[src/rtl/sync_fifo_lvl.sv]
// Single-clock FIFO with fill level, almost-full/almost-empty thresholds and sticky error flags.
// Define SYNC_FIFO_FWFT_EN for first-word-fall-through reads; otherwise rdata is registered.
module sync_fifo_lvl #(
  parameter int DSIZE      = 8,
  parameter int ASIZE      = 4,
  parameter int AFULL_LVL  = 14,
  parameter int AEMPTY_LVL = 2
) (
  input  logic             clk,
  input  logic             rst,
  input  logic [DSIZE-1:0] wdata,
  input  logic             winc,
  input  logic             rinc,
  input  logic             err_clr,
  output logic [DSIZE-1:0] rdata,
  output logic             wfull,
  output logic             rempty,
  output logic             almost_full,
  output logic             almost_empty,
  output logic [ASIZE:0]   level,
  output logic             overflow,
  output logic             underflow
);

  localparam int DEPTH = 1 << ASIZE;
  localparam logic [ASIZE:0] AFULL_L  = (ASIZE+1)'(AFULL_LVL);
  localparam logic [ASIZE:0] AEMPTY_L = (ASIZE+1)'(AEMPTY_LVL);

  logic [DSIZE-1:0] mem [DEPTH];

  logic [ASIZE:0]   wptr_q, wptr_d;
  logic [ASIZE:0]   rptr_q, rptr_d;
  logic [ASIZE:0]   level_q, level_d;
  logic             overflow_q, overflow_d;
  logic             underflow_q, underflow_d;
  logic [ASIZE-1:0] waddr, raddr;
  logic             wr_acc, rd_acc;

  assign waddr = wptr_q[ASIZE-1:0];
  assign raddr = rptr_q[ASIZE-1:0];

  // Full when only the wrap bits differ; empty when the pointers match exactly.
  assign wfull  = (wptr_q[ASIZE] != rptr_q[ASIZE]) && (waddr == raddr);
  assign rempty = (wptr_q == rptr_q);

  assign almost_full  = (level_q >= AFULL_L);
  assign almost_empty = (level_q <= AEMPTY_L);
  assign level        = level_q;
  assign overflow     = overflow_q;
  assign underflow    = underflow_q;

  assign wr_acc = winc && !wfull;
  assign rd_acc = rinc && !rempty;

  always_comb begin
    wptr_d      = wptr_q;
    rptr_d      = rptr_q;
    level_d     = level_q;
    overflow_d  = overflow_q;
    underflow_d = underflow_q;

    if (wr_acc) wptr_d = wptr_q + 1'b1;
    if (rd_acc) rptr_d = rptr_q + 1'b1;

    case ({wr_acc, rd_acc})
      2'b10:   level_d = level_q + 1'b1;
      2'b01:   level_d = level_q - 1'b1;
      default: level_d = level_q;
    endcase

    // A rejected request in the same cycle as err_clr keeps the flag set.
    if (winc && wfull)  overflow_d = 1'b1;
    else if (err_clr)   overflow_d = 1'b0;

    if (rinc && rempty) underflow_d = 1'b1;
    else if (err_clr)   underflow_d = 1'b0;
  end

  always_ff @(posedge clk or negedge rst) begin
    if (!rst) begin
      wptr_q      <= '0;
      rptr_q      <= '0;
      level_q     <= '0;
      overflow_q  <= 1'b0;
      underflow_q <= 1'b0;
    end else begin
      wptr_q      <= wptr_d;
      rptr_q      <= rptr_d;
      level_q     <= level_d;
      overflow_q  <= overflow_d;
      underflow_q <= underflow_d;
    end
  end

  // Storage is deliberately not reset; gating on rst stops writes while reset is held.
  always_ff @(posedge clk) begin
    if (wr_acc && rst) mem[waddr] <= wdata;
  end

`ifdef SYNC_FIFO_FWFT_EN
  assign rdata = mem[raddr];
`else
  logic [DSIZE-1:0] rdata_q, rdata_d;

  always_comb begin
    rdata_d = rdata_q;
    if (rd_acc) rdata_d = mem[raddr];
  end

  always_ff @(posedge clk or negedge rst) begin
    if (!rst) rdata_q <= '0;
    else      rdata_q <= rdata_d;
  end

  assign rdata = rdata_q;
`endif

endmodule

[config.mk]
export PLATFORM = ihp-sg13g2
export DESIGN_NAME = sync_fifo_lvl
export DESIGN_NICKNAME = d
export VERILOG_FILES = /design/src/rtl/sync_fifo_lvl.sv
export SDC_FILE = /design/constraint.sdc
export NUM_CORES = 1
export LEC_CHECK = 0
export BUFFER_PORTS_ARGS = -buffer_cell sg13g2_buf_1
export CORE_ASPECT_RATIO = 1.2
export CORE_MARGIN = 25
export CORE_UTILIZATION = 50
export CTS_CLUSTER_DIAMETER = 200
export DETAILED_ROUTE_END_ITERATION = 10
export PLACE_DENSITY = 0.74
export SLEW_MARGIN = 20
export SYNTH_ARGS = -nofsm -noshare
export SYNTH_HDL_FRONTEND = slang
export SYNTH_SLANG_ARGS = --single-unit
[constraint.sdc]
create_clock -name clk -period 2.2 [get_ports clk]
set_input_delay 0.11 -clock clk [delete_from_list [all_inputs] [get_ports clk]]
set_output_delay 0.11 -clock clk [all_outputs]
set_load 0.005 [all_outputs]
======== Word level (Yosys, flattened, before mapping) ========
Memories as Yosys holds them, arrays and structs flattened. A register that Yosys moved wholly into a read port is not among the register bits.
Cells that the tools add are included.
storage, ports and cells
  output and inout port bits .............. 19
  memories kept ........................... 1
  memory bits (writable) .................. 128
  input port bits ......................... 13
  register bits after elaboration ......... 17
  logic and storage cells ................. 35
operators by class
  $lt $le $gt $ge ......................... 2
  equal/unequal tests ..................... 5
  muxes and demuxes ....................... 6
  $add $sub $neg .......................... 4
  reductions and logical operators ........ 12
memory list
  name  words  bits a word  read ports  clocked after memory_dff  wr ports  line  source
  mem   16     8            1           1                         1         29    logic [DSIZE-1:0] mem [DEPTH];
operator list
  kind                 count
  $add 5x1->5 const B  3
  $pmux 5 s2           1
  $logic_and 1x1->1    6
  $reduce_bool 2->1    3
  $eq 5x5->1           1
  $ge 5x4->1 const B   1
  $le 5x2->1 const B   1
  $mux 1               5
  $sub 5x1->5 const B  1
  $eq 4x4->1           1
  $logic_not 1->1      3
  $eq 2x1->1 const B   1
  $eq 2x2->1 const B   1
  $ne 1x1->1           1

======== Depth between registers and ports, before layout ========
Gate-level depths: netlist of run 1.
  word-level depth ........................ 7
  depth in mapped cells ................... 9
  mapped depth without buffers ............ 6

======== Worst setup path after synthesis of run 1 ========
No wires, ideal clock.
  path kind ............................... register to register
  start ................................... register wptr_q[0]
  end ..................................... memory mem[7][0]
  cell stages (with the launch flop) ...... 9
  data required time ...................... 2078 ps
  arrival ................................. 1069 ps
  library setup time ...................... 122 ps
  path buffers ............................ 3
  period minus slack after synthesis ...... 1191 ps
  setup slack ............................. 1009 ps
  cells stage by stage .................... dfrbpq_1 -> buf_8 -> xnor2_1 -> and4_1 -> buf_8 -> a21oi_1 -> nor2b_1 -> buf_4 -> mux2_1
on the way
  longest elaborated chain between the ends .. 7
ends and longest elaborated chain
  element                       line  source
  start, declared               31    logic [ASIZE:0] wptr_q, wptr_d;
  start signal, assigned        87    wptr_q <= wptr_d;
  $eq 4x4->1                    43    assign wfull = (wptr_q[ASIZE] != rptr_q[ASIZE]) && (waddr == raddr);
  $logic_and 1x1->1             43
  $logic_not 1->1               52    assign wr_acc = winc && !wfull;
  $logic_and 1x1->1             52
  $logic_and 1x1->1             97    if (wr_acc && rst) mem[waddr] <= wdata;
  $mux 1                        97
  $mux 1 (implied by the code)  97
  end, declared                 29
Parallel ways exist; a longest one is shown, timed or not.

======== Worst setup path in the final report of run 1 ========
  start ................................... register rptr_q[0]
  end ..................................... register rdata_q[0] (netlist: rdata[0]) (read register of mem)
on the way
  longest elaborated chain between the ends .. 3
ends and longest elaborated chain
  element                 line  source
  start, declared         32    logic [ASIZE:0] rptr_q, rptr_d;
  start signal, assigned  88    rptr_q <= rptr_d;
  $eq 5x5->1              44    assign rempty = (wptr_q == rptr_q);
  $logic_not 1->1         53    assign rd_acc = rinc && !rempty;
  $logic_and 1x1->1       53
  end, declared           103   logic [DSIZE-1:0] rdata_q, rdata_d;
Parallel ways exist; a longest one is shown, timed or not.
A chain may end at the register's enable or synchronous reset.

==> results of run 1 <==
routing by layer:
metal	track usage, %	vias up	routed length (microns)
Metal1	-	2284	-
Metal2	17.96	2079	12530
Metal4	0.1674	0	600
Metal5	0	-	0
Metal3	10.46	73	9525
where the power goes:
| group | internal, mW | switching, mW |
|---|---|---|
| Sequential | 5.47 | 0.509 |
| Combinational | 1.60 | 1.04 |
| Clock | 2.16 | 0.934 |
flip-flops by register name, indices dropped and copies added (netlist names):
| name | flops |
|---|---|
| mem | 128 |
| rptr_q | 5 |
| rdata | 8 |
| level | 5 |
| wptr_q | 5 |
| overflow | 1 |
| underflow | 1 |
logic make-up after synthesis:
kind of cell	after synthesis
xor gates and xnor gates	21
other	1
DFF	153
and+or+nand+nor	65
buffers and inverters	62
AOI/OAI and AO/OA	44
muxes	165
through the flow:
step / hold WS [ps] / std cells / total power [mW] / util (%)
2_1_floorplan: 207.0 / 638 / 8.096 / -
3_3_place_gp: 299.2 / 656 / 8.523 / 54.60
3_5_place_dp: 300.9 / 656 / 8.638 / 54.60
4_1_cts: 1.292 / 718 / 11.78 / 61.00
5_1_grt: 41.64 / 719 / 12.20 / 61.07
6_report: 65.67 / 719 / 11.73 / 61.07
worst max-delay path, cell delays in order (launching register included):
cell,delay [ps]
dfrbpq_1,250
buf_1,300
buf_1,360
buf_1,360
mux4_1,310
a22oi_1,100
a21oi_1,80
a21o_1,110
path summary, 6_finish.rpt:
| path | to | slack [ps] | depth (start not counted) |
|---|---|---|---|
| min in group asynchronous | rdata[0]$_DFFE_PN0P_ | 180 | 2 |
| min reg2reg | rdata[7]$_DFFE_PN0P_ | 310 | 1 |
| max | rdata[0]$_DFFE_PN0P_ | 220 | 7 |
| max reg2reg | rdata[0]$_DFFE_PN0P_ | 220 | 7 |
| max in group asynchronous | rdata[7]$_DFFE_PN0P_ | 1430 | 4 |
| min | overflow$_DFFE_PN0P_ | 70 | 4 |
cell type report:
| type | count | area (sq um) | share of cell area [%] |
|---|---|---|---|
| Tie cell | 128 | 929.0 | 5.937 |
| Clock buffer | 49 | 1504 | 9.613 |
| Multi-Input combinational cell | 295 | 4993 | 31.91 |
| Clock inverter | 7 | 38.10 | 0.2435 |
| Inverter | 7 | 39.92 | 0.2551 |
| Timing Repair Buffer | 80 | 647.7 | 4.140 |
| Sequential cell | 153 | 7495 | 47.90 |
timing repair:
item	in CTS	in global routing
hold endpoints to repair	13	1
hold buffers	6	1
endpoints found under the setup margin	0	0
placed cells by master, fill, tap and decap left out, drive strengths merged:
cell,synthesis,routed
dfrbpq,153,153
buf,55,122
a221oi,1,1
nand3,4,4
a22oi,20,20
inv,7,14
nor2,14,14
nor4,2,2
mux2,133,133
and4,1,1
nor3,9,9
nand2b,4,4
and3,3,3
tiehi,1,128
xnor2,15,15
a21oi,12,12
a21o,9,9
o21ai,2,2
nand2,12,12
mux4,32,32
nand4,3,3
xor2,6,6
nor2b,6,6
dlygate4sd3,0,7
and2,7,7
==> reports/results.ini, run 1 <==
[status]
outcome = complete, but fails checks
failed_checks = max-fanout violations

[timing]
clock_skew_ps = 10.78
fanout_violations = 1
layout_setup_ws_ps = 219.4
setup_viol = 0
tightest_slew_ps = 1049
period_share_pct = 90.03
hold_viol_final = 0
max_freq_mhz = 504.9
relSlewSlack_pct = 58.17
rsz0062_at_grt = no
finalSetupTns_ps = 0
maxSlewViolCount = 0
min_period_ps = 1981

[detailed_routing]
drc_errors = 0
post_drt_wl_per_cell_microns = 31.51
drt_first_pass_iters = 6
num_vias = 4436
routed_wirelength_mm = 22.66
vias_per_cell = 6.170
detail-route-antenna-nets = 0
drt_iter0_markers = 183

[layout]
n_fill_cell = 1197
stdcell_area_sq_um = 15650
fin_nets = 727
layout-drive-gt1-share_pct = 7.510
syn_to_final_growth_pct = 18.79
diodes = 0

[clock_network]
cts_setup_buffers = 0
clk_latency_ps = 370
post_cts_resized = 0
cts_root_buffer = buf_8
cts_buffers = 49
htreeDepth = 5
cts_num_sinks = 153
cts_tree = built
clk_path_buf_depth = 3
clk_pin_slew_ps = 30

[synth]
synth-seq-area-share_pct = 56.90
synth-xor-area-share_pct = 2.314
syn_area_per_cell_sq_um = 25.78
synth_common_cells = dfrbpq_1 (153), mux2_1 (133), mux4_1 (32), buf_1 (24)
ys_warn_count = 1
yosysMostFrequentCell = dfrbpq_1
synth.ff_latch_count = 153
synth_top_area_share_pct = 56.90
postSynthCellCount = 511
synth_comb_area_leader = multiplexers
synth_cell_types = 30
yosys.area_share.simple_pct = 4.422
synth_top_cells_by_area = dfrbpq_1 (57%), mux2_1 (18%), mux4_1 (9.3%)
synth_compound_area_share_pct = 3.590
yosys.area.top_type = dfrbpq_1
synth_area_sq_um = 13170
synth_mux_area_share_pct = 27.58
synth_ff_type = dfrbpq_1

[power_and_ir_drop]
cellPowerDensity_nw_per_um2 = 749.5
ir_drop_mv = 10.56
leakagePower_nw = 740.1

[critical_path]
worst_setup_path_start_kind = flip-flop
crit_path_end_kind = flip-flop
cp_data_arrival_time_ps = 2240
required_ps = 2460
timing.rr.start = rptr_q[0]$_DFFE_PN0P_
crit_type = flip-flop to flip-flop
crit_path_start = rptr_q[0]$_DFFE_PN0P_
critPathMaxFanout = 7

[floorplan]
dieArea_sq_um = 45140
ios = 32
chipHeight_microns = 227.8
tap_cells = 0
num_rows = 46
die_w_microns = 198.2
initial_core_util_pct = 51.41
core_area_sq_um = 25620

[placement]
dp_hpwl_mm = 15.93
routabilityCongestion = 0.5073
numPortBuffers = 31
place_ws_ps = 216.3
place_area_sq_um = 13990

[run]
cap_violations = 0

[worst_hold_path]
hold_class = input pin to flip-flop
worstHoldStart = winc

[global_route]
grt-ovfl-total = 0
grt.total_usage_pct = 6.935
antenna_found_initial = 0
grt_pass1_vias = 4932
grt_pass1_wl_mm = 35.31
grt_max_degree = 17

(Power assumes the default switching activity.)
==> inputs of run 2 (changes only) <==
--- a/config.mk
+++ b/config.mk
@@ -8,10 +8,10 @@
 export BUFFER_PORTS_ARGS = -buffer_cell sg13g2_buf_1
 export CORE_ASPECT_RATIO = 1.2
 export CORE_MARGIN = 25
-export CORE_UTILIZATION = 50
+export CORE_UTILIZATION = 60
 export CTS_CLUSTER_DIAMETER = 200
 export DETAILED_ROUTE_END_ITERATION = 10
-export PLACE_DENSITY = 0.74
+export PLACE_DENSITY = 0.86
 export SLEW_MARGIN = 20
 export SYNTH_ARGS = -nofsm -noshare
 export SYNTH_HDL_FRONTEND = slang
==> run 2 against run 1 <==
Against the previous run:
- the run still ends with max-fanout violations unresolved
- power up 0.60%
- core utilization up 12 points
- die area fell by 13%
- sequential share of layout area rose by 0.16 points
- first-iteration DRC count is 11% lower
- sequential power barely moved
- fmax rose by 2.7%
- count of clock-buffer cells in the layout unchanged
- non-clock buffer count is 7 lower
- critical endpoint is now mem[15][6]$_DFFE_PP_
- largest power group unchanged
==> reports/results.ini, run 2 (same netlist as run 1, synthesis figures left out) <==
[layout]
largest_register = mem
fin_nets = 720
diodes = 0
largest_reg_flops = 128
layout-drive-gt1-share_pct = 7.444
final_common_cell = dfrbpq_1
finalNonFillerCells = 712
mostFrequentLayoutCells = dfrbpq_1 (153), mux2_1 (133), tiehi (128)
syn_to_final_growth_pct = 18.39
n_fill_cell = 798

[global_route]
grt.total_usage_pct = 8.093
grt_use_metal2_pct = 20.74
grt_pass1_vias = 4932
grtUsagemetal3_pct = 12.18
antenna_found_initial = 0
grt_pass1_wl_mm = 35.88
grt-ovfl-total = 0
grt_use_metal4_pct = 0.3975
grt_max_degree = 17
top_usage_layer = Metal2

[critical_path]
crit_path_start = wptr_q[2]$_DFFE_PN0P_
path_buf_inv = 1
timing.rr.start = wptr_q[2]$_DFFE_PN0P_
rrSetupSlack_ps = 270
worst_path_dominant_cell_family = simple AND/OR/NAND/NOR gates
crit_type = flip-flop to flip-flop
rr_endpoint = mem[15][6]$_DFFE_PP_
cp.depth = 6
crit_path_top_delay_cell = nor3_1
worst_setup_path_start_kind = flip-flop
cp-endpoint = mem[15][6]$_DFFE_PP_
crit_path_end_kind = flip-flop
critPathMaxFanout = 8
required_ps = 2440
worstRegToRegCells = 6
crit_chain = xnor2_1 -> and4_1 -> nand2_2 -> inv_2 -> nor3_1 -> mux2_1
max_stage_delay_ps = 790
cp_data_arrival_time_ps = 2170

[timing]
fanout_violations = 1
maxSlewViolCount = 0
hold_viol_final = 0
clock_skew_ps = 7.049
finalSetupTns_ps = 0
tightest_slew_ps = 1006
relSlewSlack_pct = 59.87
max_freq_mhz = 518.4
rsz0062_at_grt = no
setup_viol = 0
holdWs_ps = 16.92
period_share_pct = 87.69
min_period_ps = 1929

[placement]
dp_hpwl_mm = 15.76
place_inst = 649
numPortBuffers = 31
routabilityCongestion = 0.5077

[power_and_ir_drop]
ir_drop_mv = 8.378
leakagePower_nw = 489.2
total_power_mw = 11.80
p_int_mw = 9.241
cellPowerDensity_nw_per_um2 = 756.5
p_switching_mw = 2.556
pwr-share-clk_pct = 26.4
swShare_pct = 21.67
power_frac_seq_pct = 50.9
pwr-share-comb_pct = 22.7

[detailed_routing]
drc_errors = 0
num_vias = 4544
detail-route-antenna-nets = 0
vias_per_cell = 6.382
post_drt_wl_per_cell_microns = 32.22
drt_iter0_markers = 162
routed_wirelength_mm = 22.94
drt_first_pass_iters = 4

[clock_network]
htreeDepth = 5
clk_path_buf_depth = 3
clk_latency_ps = 370
post_cts_resized = 0
cts_num_sinks = 153
cts_root_buffer = buf_8
cts_tree = built
clk_pin_slew_ps = 30
cts_buffers = 49

[floorplan]
core_area_sq_um = 21340
die_w_microns = 185.3
tap_cells = 0
chipHeight_microns = 212.3
num_rows = 42
ios = 32
initial_core_util_pct = 61.73
dieArea_sq_um = 39330

[worst_hold_path]
hold_class = input pin to flip-flop

[status]
outcome = complete, but fails checks
failed_checks = max-fanout violations

[run]
cap_violations = 0

## run 2: timing repair
action                                  in CTS  in global routing
setup buffers                                0                  0
hold endpoints to repair                    10                  0
hold buffers                                 7                  0
endpoints found under the setup margin       0                  0
## run 2: layer usage
metal | up-vias | routed length [microns] | part of all wire (%)
Metal5 | - | 0 | 0
Metal1 | 2268 | - | -
Metal2 | 2164 | 12590 | 55
Metal4 | 0 | 697 | 3.0
Metal3 | 112 | 9650 | 42
## run 2: how the worst min path moves through the flow
stage | depth (start not counted) | start | slack [ps] | end
detailed placement | 1 | rptr_q[4]$_DFFE_PN0P_ | 300 | rptr_q[4]$_DFFE_PN0P_
global route | 2 | wdata[0] | 10 | mem[4][0]$_DFFE_PP_
floorplan | 0 | rst | 210 | level[0]$_DFFE_PN0P_
global placement | 1 | level[4]$_DFFE_PN0P_ | 290 | level[4]$_DFFE_PN0P_
CTS | 2 | wdata[0] | 7 | mem[5][0]$_DFFE_PP_
finish | 2 | wdata[0] | 20 | mem[0][0]$_DFFE_PP_
## run 2: power groups by stage
stage	combinational [mW]	clock (mW)	sequential, mW
floorplan	2.31	0	5.79
global placement	2.54	0	5.95
detailed placement	2.60	0	6.02
CTS	2.67	3.13	6.00
global route	2.87	3.26	6.09
finish	2.68	3.11	6.00
## run 2: area by class of cell
| cell class | count | area [sq um] | area share (%) |
|---|---|---|---|
| sequential | 153 | 7495 | 48.06 |
| multi-input combinational | 295 | 4993 | 32.02 |
| clock buffer | 49 | 1504 | 9.645 |
| tie | 128 | 929.0 | 5.957 |
| timing repair buffer | 73 | 595.1 | 3.816 |
| inverter | 7 | 39.92 | 0.2560 |
| clock inverter | 7 | 38.10 | 0.2443 |
## run 2: worst register-to-register path, stage by stage (launching register included)
cell and delay [ps]:
dfrbpq_1 280, xnor2_1 130, and4_1 130, nand2_2 70
inv_2 80, nor3_1 790, mux2_1 320
## run 2: per-stage QoR
stage	setup slack (ps)	utilization, %	area, sq um
floorplan	1009	-	14090
global placement	344.8	65.32	13940
detailed placement	298.6	65.32	13940
CTS	242.9	73.09	15590
global route	121.8	73.09	15590
finish	270.9	73.09	15590
==> inputs of run 3 (changes only) <==
--- a/config.mk
+++ b/config.mk
@@ -5,7 +5,7 @@
 export SDC_FILE = /design/constraint.sdc
 export NUM_CORES = 1
 export LEC_CHECK = 0
-export BUFFER_PORTS_ARGS = -buffer_cell sg13g2_buf_1
+export BUFFER_PORTS_ARGS = -buffer_cell sg13g2_buf_2
 export CORE_ASPECT_RATIO = 1.2
 export CORE_MARGIN = 25
 export CORE_UTILIZATION = 60
==> run 3 against run 2 <==
Against the previous run:
- the run still ends with max-fanout violations unresolved
- sequential power about the same
- clock power about the same
- fmax decreased by 6.0%
- final cell count increased by 0.98%
- sequential share of layout area decreased by 0.38 points
- count of clock-buffer cells in the layout unchanged
- register-to-register slack got worse by 110 ps
- core utilization increased by 0.59 points
- critical path depth increased by 1
- via count increased by 2.5%
- routed wire length increased by 3.8%
- largest cell class unchanged
- largest power group unchanged
==> reports/results.ini, run 3 (same netlist as run 1, synthesis figures left out) <==
[status]
outcome = complete, but fails checks
failed_checks = max-fanout violations

[clock_network]
clk_path_buf_depth = 3
cts_buffers = 49
cts_setup_buffers = 0
cts_hold_buffers = 9
clk_latency_ps = 370
cts_num_sinks = 153
cts_tree = built
post_cts_resized = 0
cts_root_buffer = buf_8
htreeDepth = 5
clk_pin_slew_ps = 20

[timing]
min_period_ps = 2052
fanout_violations = 1
tightest_slew_ps = 1164
period_share_pct = 93.25
layout_setup_ws_ps = 148.5
clock_skew_ps = 6.521
maxSlewViolCount = 0
hold_viol_final = 0
finalSetupTns_ps = 0
relSlewSlack_pct = 53.59
setup_viol = 0
rsz0062_at_grt = no
max_freq_mhz = 487.4

[layout]
diodes = 0
largest_register = mem
largest_reg_flops = 128
mostFrequentLayoutCells = dfrbpq_1 (153), mux2_1 (133), tiehi (128)
n_fill_cell = 782
syn_to_final_growth_pct = 19.34
fin_nets = 727
stdcell_area_sq_um = 15720
post-route-util_pct = 73.67
layout-drive-gt1-share_pct = 11.68
final_common_cell = dfrbpq_1

[placement]
dp_hpwl_mm = 15.73
place_area_sq_um = 14030
place_ws_ps = 175.7
routabilityCongestion = 0.5085
numPortBuffers = 31

[worst_hold_path]
holdPathEnd = mem[4][2]$_DFFE_PP_
worst_hold_path.num_cells = 3
worstHoldStart = wdata[2]
hold_class = input pin to flip-flop

[critical_path]
crit_type = input pin to flip-flop
rrSetupSlack_ps = 160
critPathMaxFanout = 8
worst_setup_path_start_kind = input pin
crit_path_end_kind = flip-flop
rr_endpoint = mem[8][7]$_DFFE_PP_
required_ps = 2440
timing.rr.start = wptr_q[0]$_DFFE_PN0P_
cp_data_arrival_time_ps = 2290
worstRegToRegCells = 5

[detailed_routing]
metal3WireLength_mm = 9.882
num_vias = 4657
detail-route-antenna-nets = 0
drt_iter0_markers = 216
route.metal4.wl_mm = 1.163
wirelength_metal2_mm = 12.73
drc_errors = 0
vias_per_cell = 6.477
drt_first_pass_iters = 4
routed_wirelength_mm = 23.82
post_drt_wl_per_cell_microns = 33.13

[global_route]
grt_max_degree = 17
grt.total_usage_pct = 8.384
grt_pass1_vias = 4922
grt_pass1_wl_mm = 36.66
antenna_found_initial = 0
grt-ovfl-total = 0

[run]
cap_violations = 0

[power_and_ir_drop]
ir_drop_mv = 8.307
cellPowerDensity_nw_per_um2 = 754.5
total_power_mw = 11.86
leakagePower_nw = 486.2

[floorplan]
die_w_microns = 185.3
ios = 32
num_rows = 42
core_area_sq_um = 21340
initial_core_util_pct = 61.73
tap_cells = 0
chipHeight_microns = 212.3
dieArea_sq_um = 39330

-- run 3: changes by cell type in the layout (fill, tap and decap cells not counted) --
cell,before,now
dlygate4sd3_1,7,9
buf_1,65,39
buf_2,1,32
-- run 3: per-stage QoR --
stage / instances / hold slack [ps]
final: 719 / 101.9
after global placement: 654 / 293.7
after detailed placement: 654 / 301.7
after CTS: 719 / 77.95
after floorplan: 638 / 207.0
after global routing: 719 / 82.51
-- run 3: critical path, stage by stage --
cell           delay (ps)
dlygate4sd3_1         360
buf_2                 120
nand2_1               150
nor3_1                120
o21ai_1               160
nor3_1                920
mux2_1                340
-- run 3: power breakdown --
group | total (mW) | switching [mW] | internal, mW
Sequential | 5.98 | 0.506 | 5.47
Combinational | 2.75 | 1.11 | 1.64
Clock | 3.13 | 0.965 | 2.16
Total | 11.9 | 2.58 | 9.28
-- run 3: cell type report --
cell class / count / area (sq um) / share of cell area, %
Clock buffer: 49 / 1504 / 9.568
Clock inverter: 7 / 38.10 / 0.2424
Inverter: 7 / 39.92 / 0.2539
Multi-Input combinational cell: 295 / 4993 / 31.76
Sequential cell: 153 / 7495 / 47.68
Tie cell: 128 / 929.0 / 5.909
Timing Repair Buffer: 80 / 720.3 / 4.582
-- run 3: worst max path at each step --
stage	start	to	depth (start not counted)
2_1_floorplan	wptr_q[0]$_DFFE_PN0P_	mem[7][0]$_DFFE_PP_	8
3_5_place_dp	rptr_q[0]$_DFFE_PN0P_	rdata[3]$_DFFE_PN0P_	7
6_report	winc	mem[8][7]$_DFFE_PP_	7
4_1_cts	rptr_q[0]$_DFFE_PN0P_	rdata[3]$_DFFE_PN0P_	7
5_1_grt	winc	mem[8][0]$_DFFE_PP_	7
3_3_place_gp	rptr_q[0]$_DFFE_PN0P_	rdata[3]$_DFFE_PN0P_	7
-- run 3: layer usage --
| layer | vias to the layer above | global-route usage (%) | part of all wire [%] |
|---|---|---|---|
| Metal2 | 2204 | 21.90 | 53 |
| Metal3 | 164 | 12.30 | 41 |
| Metal4 | 5 | 0.4089 | 4.9 |
| Metal1 | 2284 | - | - |
| Metal5 | - | 0 | 0.16 |
